**src/rtl/wb_mbox_fifo_pkg.sv**
```systemverilog
`default_nettype none
// ============================================================================
//  Module   : wb_mbox_fifo_pkg
//  Purpose  : Shared constants for the inter-core Wishbone mailbox FIFO.
//             This package holds the slave word address used by the bus
//             controller decode, the default FIFO depth, and the status bit
//             positions reserved for a future status register.
//  Revision : 1.0  initial release
// ============================================================================
package wb_mbox_fifo_pkg;

    // Word address decoded upstream by the two-core bus controller (slave 1).
    localparam logic [31:0] MBOX_ADDR      = 32'h0000_0801;

    // Default number of FIFO entries. It must be a power of 2 and at least 2.
    localparam int          MBOX_DEPTH_DEF = 8;

    // Bit positions for a future memory-mapped status register.
    localparam int          STS_EMPTY_BIT  = 0;
    localparam int          STS_FULL_BIT   = 1;
    localparam int          STS_OVF_BIT    = 2;
    localparam int          STS_UDF_BIT    = 3;
    localparam int          STS_IRQ_BIT    = 4;

endpackage : wb_mbox_fifo_pkg
`default_nettype wire

```
**src/rtl/mbox_fifo_mem.sv**
```systemverilog
`default_nettype none
// ============================================================================
//  Module   : mbox_fifo_mem
//  Purpose  : DEPTH x DWIDTH register array for the mailbox FIFO.
//             Writes are synchronous. Reads are asynchronous, so the head
//             word is available in the same cycle the read is accepted.
//             The storage has no reset.
//  Ports    : i_wb_clk  clock
//             i_we      write strobe
//             i_waddr   write address (write pointer)
//             i_wdata   write word (byte-masked by the caller)
//             i_raddr   read address (read pointer)
//             o_rdata   word at i_raddr
//  Revision : 1.0  initial release
// ============================================================================
module mbox_fifo_mem
    import wb_mbox_fifo_pkg::*;
#(
    parameter int DWIDTH = 32,
    parameter int DEPTH  = MBOX_DEPTH_DEF,
    parameter int AW     = $clog2(DEPTH)
) (
    input  logic              i_wb_clk,
    input  logic              i_we,
    input  logic [AW-1:0]     i_waddr,
    input  logic [DWIDTH-1:0] i_wdata,
    input  logic [AW-1:0]     i_raddr,
    output logic [DWIDTH-1:0] o_rdata
);

    logic [DWIDTH-1:0] r_mem [DEPTH];

    always_ff @(posedge i_wb_clk) begin
        if (i_we) begin
            r_mem[i_waddr] <= i_wdata;
        end
    end

    assign o_rdata = r_mem[i_raddr];

endmodule : mbox_fifo_mem
`default_nettype wire

```
**src/rtl/wb_mbox_fifo.sv**
```systemverilog
`default_nettype none
// ============================================================================
//  Module   : wb_mbox_fifo
//  Purpose  : Wishbone inter-core mailbox. A write pushes a word into the
//             FIFO and a read pops the head word. Each access is acked one
//             cycle after it is accepted. No new request is taken while ack
//             is high, so the arbiter can switch masters on ack safely.
//  Config   : WB_MBOX_IRQ_EN  defined   -> o_irq = (count >= IRQ_THRESH)
//                                           | o_overflow (registered)
//                             undefined -> o_irq tied to 0
//  Ports    : i_wb_clk, i_arst_n (async, active-low)
//             i_wb_adr/sel/we/dat/cyc/stb, o_wb_dat/ack  Wishbone slave
//             i_flag_clr      clears the sticky overflow/underflow flags
//             o_count/empty/full  registered occupancy status
//             o_overflow/underflow  sticky error flags
//             o_irq           mailbox interrupt
//  Revision : 1.0  initial release
// ============================================================================
module wb_mbox_fifo
    import wb_mbox_fifo_pkg::*;
#(
    parameter int WB_DWIDTH  = 32,
    parameter int WB_SWIDTH  = 4,
    parameter int DEPTH      = MBOX_DEPTH_DEF,
    parameter int IRQ_THRESH = 1
) (
    input  logic                     i_wb_clk,
    input  logic                     i_arst_n,
    input  logic [31:0]              i_wb_adr,
    input  logic [WB_SWIDTH-1:0]     i_wb_sel,
    input  logic                     i_wb_we,
    input  logic [WB_DWIDTH-1:0]     i_wb_dat,
    output logic [WB_DWIDTH-1:0]     o_wb_dat,
    input  logic                     i_wb_cyc,
    input  logic                     i_wb_stb,
    output logic                     o_wb_ack,
    input  logic                     i_flag_clr,
    output logic [$clog2(DEPTH):0]   o_count,
    output logic                     o_empty,
    output logic                     o_full,
    output logic                     o_overflow,
    output logic                     o_underflow,
    output logic                     o_irq
);

    localparam int                 c_PTR_W    = $clog2(DEPTH);
    localparam logic [c_PTR_W-1:0] c_PTR_ONE  = c_PTR_W'(1);
    localparam logic [c_PTR_W:0]   c_CNT_ONE  = (c_PTR_W + 1)'(1);
    localparam logic [c_PTR_W:0]   c_CNT_FULL = (c_PTR_W + 1)'(DEPTH);

    logic [WB_DWIDTH-1:0] r_dat;
    logic                 r_ack;
    logic [c_PTR_W-1:0]   r_wr_ptr;
    logic [c_PTR_W-1:0]   r_rd_ptr;
    logic [c_PTR_W:0]     r_count;
    logic                 r_empty;
    logic                 r_full;
    logic                 r_ovf;
    logic                 r_udf;
    logic                 r_irq;

    logic                 w_req;
    logic                 w_wr;
    logic                 w_rd;
    logic                 w_push;
    logic                 w_pop;
    logic                 w_ovf_nxt;
    logic                 w_udf_nxt;
    logic [c_PTR_W:0]     w_count_nxt;
    logic [WB_DWIDTH-1:0] w_wdata;
    logic [WB_DWIDTH-1:0] w_head;
    logic                 w_unused;

    // Gating on our own ack blocks a stale request in the ack cycle, so the
    // best-case rate is one access every two cycles.
    assign w_req  = i_wb_cyc & i_wb_stb & ~r_ack;
    assign w_wr   = w_req &  i_wb_we;
    assign w_rd   = w_req & ~i_wb_we;
    assign w_push = w_wr & ~r_full;
    assign w_pop  = w_rd & ~r_empty;

    // Setting a flag takes priority over a coincident clear.
    assign w_ovf_nxt = (w_wr & r_full)  | (r_ovf & ~i_flag_clr);
    assign w_udf_nxt = (w_rd & r_empty) | (r_udf & ~i_flag_clr);

    // Bytes that are not selected are stored as zero.
    for (genvar b = 0; b < WB_SWIDTH; b++) begin : g_byte
        assign w_wdata[b*8 +: 8] = i_wb_sel[b] ? i_wb_dat[b*8 +: 8] : 8'h00;
    end

    // Push and pop never coincide because the port is single-access.
    always_comb begin
        w_count_nxt = r_count;
        if (w_push) begin
            w_count_nxt = r_count + c_CNT_ONE;
        end else if (w_pop) begin
            w_count_nxt = r_count - c_CNT_ONE;
        end
    end

    mbox_fifo_mem #(
        .DWIDTH (WB_DWIDTH),
        .DEPTH  (DEPTH),
        .AW     (c_PTR_W)
    ) u_mem (
        .i_wb_clk (i_wb_clk),
        .i_we     (w_push),
        .i_waddr  (r_wr_ptr),
        .i_wdata  (w_wdata),
        .i_raddr  (r_rd_ptr),
        .o_rdata  (w_head)
    );

    always_ff @(posedge i_wb_clk or negedge i_arst_n) begin
        if (!i_arst_n) begin
            r_ack    <= 1'b0;
            r_dat    <= '0;
            r_wr_ptr <= '0;
            r_rd_ptr <= '0;
            r_count  <= '0;
            r_empty  <= 1'b1;
            r_full   <= 1'b0;
            r_ovf    <= 1'b0;
            r_udf    <= 1'b0;
        end else begin
            r_ack   <= w_req;
            r_count <= w_count_nxt;
            r_empty <= (w_count_nxt == '0);
            r_full  <= (w_count_nxt == c_CNT_FULL);
            r_ovf   <= w_ovf_nxt;
            r_udf   <= w_udf_nxt;
            if (w_push) begin
                r_wr_ptr <= r_wr_ptr + c_PTR_ONE;
            end
            if (w_pop) begin
                r_rd_ptr <= r_rd_ptr + c_PTR_ONE;
            end
            // Read data only changes on a read; an empty read returns zero.
            if (w_rd) begin
                r_dat <= r_empty ? '0 : w_head;
            end
        end
    end

`ifdef WB_MBOX_IRQ_EN
    localparam logic [c_PTR_W:0] c_IRQ_THRESH = (c_PTR_W + 1)'(IRQ_THRESH);

    // Built from next-state values so the interrupt moves with o_count.
    always_ff @(posedge i_wb_clk or negedge i_arst_n) begin
        if (!i_arst_n) begin
            r_irq <= 1'b0;
        end else begin
            r_irq <= (w_count_nxt >= c_IRQ_THRESH) | w_ovf_nxt;
        end
    end
    assign w_unused = ^i_wb_adr;
`else
    assign r_irq    = 1'b0;
    assign w_unused = ^{i_wb_adr, IRQ_THRESH};
`endif

    assign o_wb_ack    = r_ack;
    assign o_wb_dat    = r_dat;
    assign o_count     = r_count;
    assign o_empty     = r_empty;
    assign o_full      = r_full;
    assign o_overflow  = r_ovf;
    assign o_underflow = r_udf;
    assign o_irq       = r_irq;

endmodule : wb_mbox_fifo
`default_nettype wire

```
**config.mk**
```make
export PLATFORM = ihp-sg13g2
export DESIGN_NAME = wb_mbox_fifo
export DESIGN_NICKNAME = d
export VERILOG_FILES = /design/src/rtl/wb_mbox_fifo_pkg.sv /design/src/rtl/mbox_fifo_mem.sv /design/src/rtl/wb_mbox_fifo.sv
export SDC_FILE = /design/constraint.sdc
export NUM_CORES = 1
export LEC_CHECK = 0
export ABC_AREA = 1
export BUFFER_PORTS_ARGS = -buffer_cell sg13g2_buf_4
export CORE_ASPECT_RATIO = 1.75
export CORE_MARGIN = 22
export CORE_UTILIZATION = 35
export DETAILED_ROUTE_END_ITERATION = 10
export PLACE_DENSITY_LB_ADDON = 0.12
export SLEW_MARGIN = 15
export SYNTH_ARGS = -nofsm -noshare
export SYNTH_HDL_FRONTEND = slang
export SYNTH_HIERARCHICAL = 1
export SYNTH_SLANG_ARGS = --single-unit
```
**constraint.sdc**
```tcl
create_clock -name i_wb_clk -period 3.8 [get_ports i_wb_clk]
set_clock_uncertainty 0.2 [all_clocks]
set_input_delay 0.76 -clock i_wb_clk [delete_from_list [all_inputs] [get_ports i_wb_clk]]
set_output_delay 0.76 -clock i_wb_clk [all_outputs]
set_load 0.005 [all_outputs]
```
# Word level (Yosys, flattened, before mapping)
# Memories as Yosys holds them, arrays and structs flattened.
# Cells that the tools add are included.
[classes] add_sub_neg=4 n_eq_ne=1 mux=9 bitwise=17 reduce_logical=1
[op_table] cell="$mux W32" n=1
[op_table] cell="$mux W8" n=4
[op_table] cell="$and A1 B1 Y1" n=10
[op_table] cell="$mux W4" n=2
[op_table] cell="$add A3 B1 Y3 const B" n=2
[op_table] cell="$not A1 Y1" n=5
[op_table] cell="$add A4 B1 Y4 const B" n=1
[op_table] cell="$eq A4 B4 Y1 const B" n=1
[op_table] cell="$logic_not A4 Y1" n=1
[op_table] cell="$sub A4 B1 Y4 const B" n=1
[op_table] cell="$mux W1" n=2
[op_table] cell="$or A1 B1 Y1" n=2
[totals] ff_bits=47 ram_bits=256 in_bits=74 out_inout_bits=42 wordCells=42 n_memories=1
[mem_list] memory="u_mem.r_mem" words=8 word_bits=32 read_ports=1 rd_ports_with_merged_regs=0 wr=1 line_no="mbox_fifo_mem.sv:31" text="logic [DWIDTH-1:0] r_mem [DEPTH];"

# Longest topological paths before layout
# Gate-level depths: netlist of run 1.
[logic_depth] ltp_word=7 mapped_depth=12 depth_no_buf=9

# By module
# The synthesis of run 1 kept the hierarchy.
[modules_own_cells] module="mbox_fifo_mem" instances=1 cells_each=1660 area_per_inst_um2=25129.4
[modules_own_cells] module="wb_mbox_fifo" instances=1 cells_each=280 area_per_inst_um2=4033.4

# Worst setup path after synthesis of run 1
# Ideal clock, no wire load.
[synth_timing] path_type="input to register" start="input i_wb_stb" end="memory u_mem.r_mem[2][10]" arrival_time_ns=1.652 path_slack_ns=1.823 path_stages=11 path_cell_list="nand2_2 -> nor2_2 -> nand3_1 -> buf_4 -> inv_1 -> nor2b_2 -> nand2_2 -> buf_8 -> buf_16 -> nand2_1 -> o21ai_1"
[synth_between] elab_chain_len=6
[synth_rtl] item="from (decl)" line_no="wb_mbox_fifo.sv:35" text="input logic i_wb_stb,"
[synth_rtl] item="$and A1 B1 Y1 (2 in series)" line_no="wb_mbox_fifo.sv:76" text="assign w_req = i_wb_cyc & i_wb_stb & ~r_ack;"
[synth_rtl] item="net w_req" line_no="wb_mbox_fifo.sv:62" text="logic w_req;"
[synth_rtl] item="$and A1 B1 Y1" line_no="wb_mbox_fifo.sv:77" text="assign w_wr = w_req & i_wb_we;"
[synth_rtl] item="$and A1 B1 Y1" line_no="wb_mbox_fifo.sv:79" text="assign w_push = w_wr & ~r_full;"
[synth_rtl] item="net w_push" line_no="wb_mbox_fifo.sv:65" text="logic w_push;"
[synth_rtl] item="$mux W1" line_no="mbox_fifo_mem.sv:34" text="if (i_we) begin"
[synth_rtl] item="$mux W1 (not written as such)" line_no="mbox_fifo_mem.sv:35" text="r_mem[i_waddr] <= i_wdata;"
[synth_rtl] item="to (decl)" line_no="mbox_fifo_mem.sv:31"
# The timed path passes the listed nets, and every way through them passes these cells.

# Worst setup path in the final report of run 1
[layout_timing] start="input i_wb_stb" end="memory u_mem.r_mem[7][14]"
# Same word-level chain as after synthesis.

==> results of run 1 <==
[worst max-delay path by stage]
stage	cells after the start	end	from	slack, ns
2_1_floorplan	11	u_mem/r_mem[2][10]	i_wb_stb	1.82
3_3_place_gp	12	u_mem/r_mem[7][14]	i_wb_stb	1.01
3_5_place_dp	12	u_mem/r_mem[7][17]	i_wb_stb	1.0
4_1_cts	12	u_mem/r_mem[7][17]	i_wb_stb	1.32
5_1_grt	12	u_mem/r_mem[7][11]	i_wb_stb	1.16
6_report	12	u_mem/r_mem[7][14]	i_wb_stb	1.35
[final cells by class]
type                            count  area share (%)
Clock buffer                       49            6.72
Sequential cell                   303            44.9
Multi-Input combinational cell   1247            31.0
Clock inverter                      1          0.0165
Tie cell                          257            5.64
Inverter                          274            4.56
Timing Repair Buffer              244            7.16
[worst reg2reg max path: cells and delay by family (launching register included)]
family,cells,stage delay (ns)
flip-flops,1,0.32
buffers and inverters,7,1.28
AO/OA/AOI/OAI,1,0.08
AND/OR/NAND/NOR,6,0.35
[layout by cell type (no fill, tap or decap), drive strengths merged, types with 2 or more instances in the layout]
cell	synthesis	layout
buf	114	293
xnor2	4	4
a21oi	66	66
nor2	70	70
nor3	2	2
o21ai	258	258
nor2b	38	38
nand2	663	663
tiehi	1	256
inv	274	275
nand4	2	2
nand2b	68	68
nand3	75	75
dfrbpq	303	303
[routing by layer]
metal   routed length, µm  share of wire [%]  up-vias
Metal1                  -                  -     6812
Metal2              33800                 59     5524
Metal3              22000                 39       99
Metal4               1010                1.8        2
Metal5                  6              0.011        -
[cell usage after synthesis]
cell type | n | area, µm²
a21oi_1 | 66 | 599
buf_1 | 12 | 87.1
buf_16 | 20 | 907
buf_2 | 15 | 136
buf_4 | 17 | 247
buf_8 | 50 | 1180
dfrbpq_1 | 303 | 14800
inv_1 | 272 | 1480
inv_2 | 1 | 7.26
inv_8 | 1 | 18.1
nand2_1 | 647 | 4700
nand2_2 | 16 | 174
nand2b_1 | 40 | 363
nand2b_2 | 28 | 406
nand3_1 | 75 | 680
nand4_1 | 2 | 21.8
nor2_1 | 69 | 501
nor2_2 | 1 | 10.9
nor2b_1 | 34 | 308
nor2b_2 | 4 | 50.8
nor3_1 | 2 | 18.1
o21ai_1 | 258 | 2340
tiehi | 1 | 7.26
tielo | 1 | 7.26
xnor2_1 | 4 | 58.1
xor2_1 | 1 | 14.5
[stage by stage]
step / hold WS, ns / area, µm²
floorplan: 0.0641 / 31000
global placement: 0.0756 / 30800
detailed placement: 0.0782 / 30800
CTS: 0.0882 / 33100
global route: 0.0975 / 33100
finish: 0.0840 / 33100
[where the power goes]
part           switching [µW]  internal [µW]  total [µW]
clock network             981           1880        2860
registers                 372           5830        6200
logic                    1810           1270        3070
total                    3160           8970       12100
[cell families (layout without fill, tap and decap cells)]
logic type | after synthesis | after routing | synth area share, %
AO/OA/AOI/OAI | 324 | 324 | 10.1
XOR/XNOR | 5 | 5 | 0.249
buffers and inverters | 388 | 568 | 13.9
flip-flops | 303 | 303 | 50.9
other | 2 | 257 | 0.0498
AND/OR/NAND/NOR | 918 | 918 | 24.8
[registers in the layout, summed over array words and instances, names as in the netlist]
register	flops
o_count	4
o_empty	1
o_full	1
o_overflow	1
o_underflow	1
o_wb_ack	1
o_wb_dat	32
r_rd_ptr	3
r_wr_ptr	3
u_mem/r_mem	256
==> results.yml, run 1 <==
status:
  status: "complete, no violations"
cells_and_area:
  nets: 2448
  fin_cells: 2375
  final_util_pct: 40.1
  syn2layout_area_growth_pct: 13.3
  final-seq-area_um2: 14800
  drive_gt1_share_pct: 7.66
  fillCellCount: 5381
  multi_input_area_um2: 10200
  n_antenna_cell: 0
critical_path:
  path_cells: "buf_4 -> nand2_2 -> nor2_2 -> nand3_1 -> buf_1 -> inv_1 -> nand2_2 -> nor2_1 -> buf_1 -> buf_1 -> nor2_1 -> a21oi_1"
  rrSetupSlack_ns: 1.43
  crit_arrival_ns: 2.39
  r2r_cells: 14
  worstSetupPathType: "primary input to register"
  cpPeakStageDelay_ns: 0.34
  reg2reg_from: "r_rd_ptr[2]"
  worst_path_most_repeated_cell: "buf_1"
  worstReg2RegEnd: "o_wb_dat[12]"
  cpMaxStageDelayCell: "nor2_1"
  path_buf_inv: 5
  start_kind: "primary input"
  cp_max_fo: 8
  cp_top_family: "buffers and inverters"
  crit_required_ns: 3.74
  end_kind: "register"
grt:
  grt_util_all_layers_pct: 6.80
  grt_antenna_before_repair: 0
  grt_pass1_vias: 12800
  grtUsagemetal3_pct: 9.53
  use_metal4_pct: 0
  grt_pass1_wl_um: 88300
  grt-ovfl-total: 0
  grt_util_metal2_pct: 18.6
  busiest_layer: "Metal2"
  grt_start_max_net_pins: 9
drt:
  viasPerCell: 5.24
  drtIter0Drc: 391
  drc_errors: 0
  drt_pre_antenna_iters: 4
  antenna_left: 0
  wl_per_cell_um: 23.9
  wl_um: 56900
  vias: 12400
synth:
  avgSynthCellArea_um2: 15.0
  yosysWarnings: 4
  synth-seq-cells: 303
  yosysUniqueCellTypes: 26
  seq_area_frac_synth_pct: 50.9
  syn_area_um2: 29200
  synthCells: 1940
clock_network:
  cts-buffers-inserted: 47
  cts_tree: "built"
  clk_latency_ns: 0.27
  cts_resized: 0
  cts.path.max_buffers: 3
  cts_setup_buffers: 0
  cts-hold-fix-buffers: 0
  clock_sinks: 303
  htree_levels: 3
  cts-root-buf: "buf_16"
  clkTransAtPathRegs_ns: 0.02
timing:
  post-route-period-util_pct: 64.5
  setup_viol: 0
  fin_tns_setup_ns: 0
  drv_fanout: 0
  fin_ws_ns: 1.35
  finalHoldViolations: 0
  fmax_mhz: 408
  tightestPinTransition_ns: 0.421
  rsz0062_at_grt: "no"
  relSlewSlack_pct: 83.2
  post-route-min-period_ns: 2.45
  finalMaxSlewViolations: 0
floorplanning:
  fp-row-count: 100
  n_tap_cell: 0
  die_x_um: 262
  die_h_um: 426
  die-area_um2: 112000
  ios: 116
  initial_utilization_pct: 35.4
  coreArea_um2: 82400
placed_design:
  gp_congestion: 0.514
  dpl_worst_slack_ns: 1.00
  portBuffers: 82
  dp_hpwl_um: 43400
  dp.cells: 2325
hold_path:
  hold-path-cell-count: 2
  hold_class: "register to register"
  hp-start: "u_mem/r_mem[3][20]"
  worstHoldEndpoint: "u_mem/r_mem[3][20]"
power:
  peakVddDrop_uv: 8410
  p_leak_uw: 3.20
  power.total_uw: 12100
  powerDensity_nw_per_um2: 367
run:
  cap_viol_max_count: 0
(Power assumes the default switching activity.)
==> run 2, diff against run 1 <==
==> constraint.sdc (replaced) <==
create_clock -name i_wb_clk -period 2.4 [get_ports i_wb_clk]
set_clock_uncertainty 0.2 [all_clocks]
set_input_delay 0.48 -clock i_wb_clk [delete_from_list [all_inputs] [get_ports i_wb_clk]]
set_output_delay 0.48 -clock i_wb_clk [all_outputs]
set_load 0.005 [all_outputs]
==> results.yml, run 2 (synthesized netlist as in run 1, its figures left out) <==
timing:
  relSlewSlack_pct: 87.2
  finalMaxSlewViolations: 0
  finalHoldViolations: 0
  setup_viol: 0
  tightestPinTransition_ns: 0.320
  fmax_mhz: 549
  post-route-period-util_pct: 75.9
  rsz0062_at_grt: "no"
  post-route-min-period_ns: 1.82
  fin_tns_setup_ns: 0
  drv_fanout: 0
clock_network:
  cts.path.max_buffers: 3
  cts_setup_buffers: 0
  cts-buffers-inserted: 47
  htree_levels: 3
  cts-root-buf: "buf_16"
  cts_tree: "built"
  cts-hold-fix-buffers: 0
  clk_latency_ns: 0.28
  clock_sinks: 303
  cts_resized: 0
  clkTransAtPathRegs_ns: 0.02
hold_path:
  hold_class: "register to register"
  worstHoldEndpoint: "u_mem/r_mem[0][21]"
  hp-start: "u_mem/r_mem[0][21]"
  hold-path-cell-count: 2
cells_and_area:
  syn2layout_area_growth_pct: 14.2
  n_antenna_cell: 0
  largest_reg_flops: 256
  final_common_cell: "nand2_1"
  nets: 2459
  drive_gt1_share_pct: 9.05
  postLayoutCellArea_um2: 33300
  largest-register: "u_mem/r_mem"
  layout_common_cells: "nand2_1 (647), dfrbpq_1 (303), inv_1 (273)"
critical_path:
  cp-startpoint: "r_rd_ptr[2]"
  reg2reg_from: "r_rd_ptr[2]"
  cp_top_family: "buffers and inverters"
  start_kind: "register"
  path_cells: "buf_1 -> buf_1 -> buf_1 -> nor2_1 -> nor2b_1 -> nand2_1 -> nand2_1 -> nand2_1 -> nand2_1 -> inv_1 -> o21ai_1"
  crit_required_ns: 2.34
  path_buf_inv: 4
  worstSetupPathType: "register to register"
  cpPeakStageDelay_ns: 0.33
  rrSetupSlack_ns: 0.58
  cp_max_fo: 8
  end_kind: "register"
  cpMaxStageDelayCell: "dfrbpq_1"
  worst_path_most_repeated_cell: "nand2_1"
  r2r_cells: 11
  crit_arrival_ns: 1.76
  worstReg2RegEnd: "o_wb_dat[19]"
floorplanning:
  n_tap_cell: 0
  ios: 116
  die_x_um: 262
  initial_utilization_pct: 35.4
  fp-row-count: 100
  die-area_um2: 112000
  coreArea_um2: 82400
  die_h_um: 426
placed_design:
  gp_congestion: 0.515
  portBuffers: 82
  dp_hpwl_um: 43300
  placed_cell_area_um2: 31100
drt:
  drc_errors: 0
  wl_metal4_um: 1390
  drt_pre_antenna_iters: 4
  wl_metal2_um: 33800
  antenna_left: 0
  vias: 12500
  viasPerCell: 5.25
  wl_metal3_um: 21800
  drtIter0Drc: 464
  wl_um: 57000
  wl_per_cell_um: 23.9
grt:
  grt_pass1_vias: 12800
  grt_start_max_net_pins: 9
  grt_pass1_wl_um: 88100
  grt_util_all_layers_pct: 6.83
  grt-ovfl-total: 0
  grt_antenna_before_repair: 0
power:
  switching_share_pct: 26.0
  peakVddDrop_uv: 17800
  powerDensity_nw_per_um2: 578
  clockPowerShare_pct: 23.6
  power_frac_seq_pct: 51.1
  combPwrFrac_pct: 25.3
  p_sw_uw: 5000
  p_int_uw: 14200
  p_leak_uw: 3.19
run:
  cap_viol_max_count: 0
status:
  status: "complete, no violations"
## run 2: changes by cell type in the layout (fill, tap and decap cells not counted)
cell | before | now
buf_2 | 0 | 22
buf_1 | 162 | 139
buf_8 | 0 | 4
buf_4 | 82 | 90
## run 2: metal layers
layer	GRT usage (%)	up-vias	share of wire (%)
Metal4	0.0499	0	2.4
Metal1	-	6839	-
Metal3	9.44	155	38
Metal5	0	-	0
Metal2	18.8	5525	59
## run 2: area by class of cell
cell class | count | area, µm²
timing repair buffer | 255 | 2610
inverter | 274 | 1510
clock inverter | 1 | 5.44
sequential | 303 | 14800
clock buffer | 49 | 2220
tie | 257 | 1870
fill | 5355 | 49100
multi-input combinational | 1247 | 10200
## run 2: worst min-delay path, cell delays in order (launching register included)
cell and delay [ns]:
dfrbpq_1 0.17, nand2_1 0.04, o21ai_1 0.04
## run 2: per-stage QoR
| stage | hold slack, ns | setup slack, ns | total power [µW] | std cells | util [%] |
|---|---|---|---|---|---|
| after detailed placement | 0.0786 | 0.279 | 14800 | 2336 | 37.7 |
| after CTS | 0.0864 | 0.556 | 19400 | 2386 | 40.4 |
| after global placement | 0.0749 | 0.324 | 14800 | 2336 | 37.7 |
| after floorplan | 0.0641 | 0.703 | 13600 | 2195 | - |
| after global routing | 0.0966 | 0.373 | 20400 | 2386 | 40.4 |
| final | 0.0822 | 0.578 | 19200 | 2386 | 40.4 |
## run 2: worst max path at each step
stage                                     to  slack, ns  cells after the start
after CTS                       o_wb_dat[19]       0.56                     11
after global placement    u_mem/r_mem[5][19]       0.32                     11
after global routing            o_wb_dat[19]       0.37                     11
after floorplan           u_mem/r_mem[2][10]       0.70                     11
final                           o_wb_dat[19]       0.58                     11
after detailed placement  u_mem/r_mem[6][14]       0.28                     10
## run 2: power by group through the flow
stage | logic (µW) | registers (µW) | clock network [µW]
floorplan | 3910 | 9690 | 0
global placement | 4900 | 9870 | 0
detailed placement | 4940 | 9900 | 0
CTS | 4960 | 9850 | 4620
global route | 5630 | 9970 | 4800
finish | 4860 | 9830 | 4540
==> run 3, diff against run 2 <==
--- a/config.mk
+++ b/config.mk
@@ -5,7 +5,7 @@
 export SDC_FILE = /design/constraint.sdc
 export NUM_CORES = 1
 export LEC_CHECK = 0
-export ABC_AREA = 1
+export ABC_AREA = 0
 export BUFFER_PORTS_ARGS = -buffer_cell sg13g2_buf_4
 export CORE_ASPECT_RATIO = 1.75
 export CORE_MARGIN = 22
==> constraint.sdc (replaced) <==
create_clock -name i_wb_clk -period 1.8 [get_ports i_wb_clk]
set_clock_uncertainty 0.2 [all_clocks]
set_input_delay 0.36 -clock i_wb_clk [delete_from_list [all_inputs] [get_ports i_wb_clk]]
set_output_delay 0.36 -clock i_wb_clk [all_outputs]
set_load 0.005 [all_outputs]
==> results.yml, run 3 <==
critical_path:
  end_kind: "register"
  cpPeakStageDelay_ns: 0.22
  start_kind: "register"
  cpMaxStageDelayCell: "mux2_2"
  crit_required_ns: 1.75
  path_cells: "nand3b_1 -> nor3_2 -> nand2b_2 -> nor2_2 -> buf_1 -> buf_1 -> mux2_2"
  cp-startpoint: "o_wb_ack"
  cp_max_fo: 4
  crit_arrival_ns: 1.55
  worstSetupPathType: "register to register"
  reg2reg_from: "o_wb_ack"
  worst_path_most_repeated_cell: "buf_1"
cells_and_area:
  layout_common_cells: "dfrbpq_1 (303), tiehi (256), mux2_1 (224)"
  largest_reg_flops: 256
  final_common_cell: "dfrbpq_1"
  syn2layout_area_growth_pct: 22.3
  drive_gt1_share_pct: 20.1
  multi_input_area_um2: 9250
  nets: 1416
  postLayoutCellArea_um2: 31100
  n_antenna_cell: 0
  largest-register: "u_mem/r_mem"
  final-seq-area_um2: 14800
  fillCellCount: 4137
grt:
  grt_pass1_vias: 8780
  grt_pass1_wl_um: 69100
  grt_antenna_before_repair: 0
  grt-ovfl-total: 0
  grt_util_all_layers_pct: 6.29
  grt_start_max_net_pins: 9
hold_path:
  hp-start: "o_wb_dat[6]"
  hold_class: "register to register"
drt:
  drtIter0Drc: 222
  vias: 7742
  wl_um: 46200
  viasPerCell: 5.76
  drt_pre_antenna_iters: 4
  drc_errors: 0
  wl_per_cell_um: 34.4
  antenna_left: 0
floorplanning:
  die_h_um: 401
  n_tap_cell: 0
  die_x_um: 248
  die-area_um2: 99300
  ios: 116
  coreArea_um2: 72300
  fp-row-count: 94
  initial_utilization_pct: 35.2
power:
  peakVddDrop_uv: 12400
  p_leak_uw: 2.80
  p_sw_uw: 4650
  powerDensity_nw_per_um2: 788
  p_int_uw: 19900
  switching_share_pct: 19.0
  combPwrFrac_pct: 22.2
  power_frac_seq_pct: 53.4
  clockPowerShare_pct: 24.5
synth:
  synthCells: 935
  synth_compound_area_share_pct: 1.44
  synth_top_area_share_pct: 58.3
  syn_area_um2: 25500
  yosysUniqueCellTypes: 32
  synth_mux_area_share_pct: 30.6
  synth_xor_area_share_pct: 0.570
  ys_top_cells_by_count: "dfrbpq_1 (303), mux2_1 (224), mux2_2 (64), mux4_1 (64), buf_1 (47)"
  synth_comb_area_leader: "multiplexers"
  yosys.area_share.simple_pct: 3.77
  synth-seq-cells: 303
  ys.flop_type: "dfrbpq_1"
  synth.most_common_cell: "dfrbpq_1"
  synth.area.top_cells: "dfrbpq_1 (58%), mux2_1 (16%), mux4_1 (9.6%), mux2_2 (5.0%), buf_8 (2.3%)"
  synth.largest_area_cell: "dfrbpq_1"
  seq_area_frac_synth_pct: 58.3
  yosysWarnings: 4
  avgSynthCellArea_um2: 27.2
clock_network:
  htree_levels: 3
  cts_setup_buffers: 0
  cts_resized: 0
  clock_sinks: 303
  clkTransAtPathRegs_ns: 0.02
  cts-hold-fix-buffers: 0
  cts-root-buf: "buf_16"
  cts-buffers-inserted: 47
  cts.path.max_buffers: 3
  clk_latency_ns: 0.27
  cts_tree: "built"
timing:
  post-route-period-util_pct: 89.1
  drv_fanout: 0
  rsz0062_at_grt: "no"
  post-route-min-period_ns: 1.60
  finalMaxSlewViolations: 0
  tightestPinTransition_ns: 0.301
  fin_ws_ns: 0.196
  finalHoldViolations: 0
  relSlewSlack_pct: 88.0
  fmax_mhz: 623
  setup_viol: 0
placed_design:
  placed_cell_area_um2: 28900
  dp_hpwl_um: 34000
  gp_congestion: 0.512
  dpl_worst_slack_ns: -0.0581
  portBuffers: 82
run:
  cap_viol_max_count: 0
status:
  status: "complete, no violations"
[run 3: cell types whose count changed after synthesis, moves of 64 or more]
cell | previous run | this run
a21oi_1 | 66 | 2
inv_1 | 272 | 35
mux2_1 | 0 | 224
mux2_2 | 0 | 64
mux4_1 | 0 | 64
nand2_1 | 647 | 4
nor2_1 | 69 | 4
o21ai_1 | 258 | 32
[run 3: final cells by class]
type | instances | area share (%)
repair buffers | 194 | 8.84
multi-input cells | 504 | 29.7
inverters | 35 | 0.612
flip-flops and latches | 303 | 47.7
tie cells | 257 | 5.99
clock inverters | 1 | 0.0175
clock buffers | 49 | 7.14
[run 3: final timing paths]
check	endpoint	slack [ns]	depth (start not counted)
max in group asynchronous	o_wb_dat[18]	0.88	2
max reg2reg	u_mem/r_mem[4][7]	0.20	7
min	o_wb_dat[6]	0.1	2
max	u_mem/r_mem[4][7]	0.20	7
min in group asynchronous	o_wb_dat[22]	0.16	1
min reg2reg	o_wb_dat[6]	0.1	2
[run 3: logic make-up after synthesis]
group | after synthesis
other | 2
and+or+nand+nor | 103
AOI/OAI and AO/OA | 39
DFF | 303
xor gates and xnor gates | 10
muxes | 352
buffers and inverters | 126
[run 3: metrics by stage]
stage | std cells | hold slack [ns] | setup TNS [ns] | total power, µW | utilization, %
3_5_place_dp | 1293 | 0.0932 | -2.39 | 18700 | 40.0
2_1_floorplan | 1190 | 0.0697 | 0 | 16900 | -
3_3_place_gp | 1293 | 0.0921 | -1.92 | 18700 | 40.0
6_report | 1343 | 0.0964 | 0 | 24500 | 43.0
4_1_cts | 1343 | 0.0458 | 0 | 24800 | 43.0
5_1_grt | 1343 | 0.0465 | 0 | 25500 | 43.0
[run 3: power groups by stage]
stage / clock network (µW) / registers, µW / logic (µW)
floorplan: 0 / 12900 / 4080
CTS: 6110 / 13100 / 5540
finish: 6010 / 13100 / 5440
detailed placement: 0 / 13200 / 5500
global route: 6360 / 13300 / 5860
global placement: 0 / 13200 / 5490
[run 3: routing by layer]
metal / GRT usage, % / wire, µm
Metal5: 0 / 0
Metal4: 0 / 41
Metal3: 9.35 / 19200
Metal2: 16.6 / 27000
[run 3: critical path, delay by kind of cell, from the launching register on]
family | cells | cell delay (ns)
buffers and inverters | 2 | 0.29
multiplexers | 1 | 0.22
flip-flops | 1 | 0.17
AND/OR/NAND/NOR | 4 | 0.60
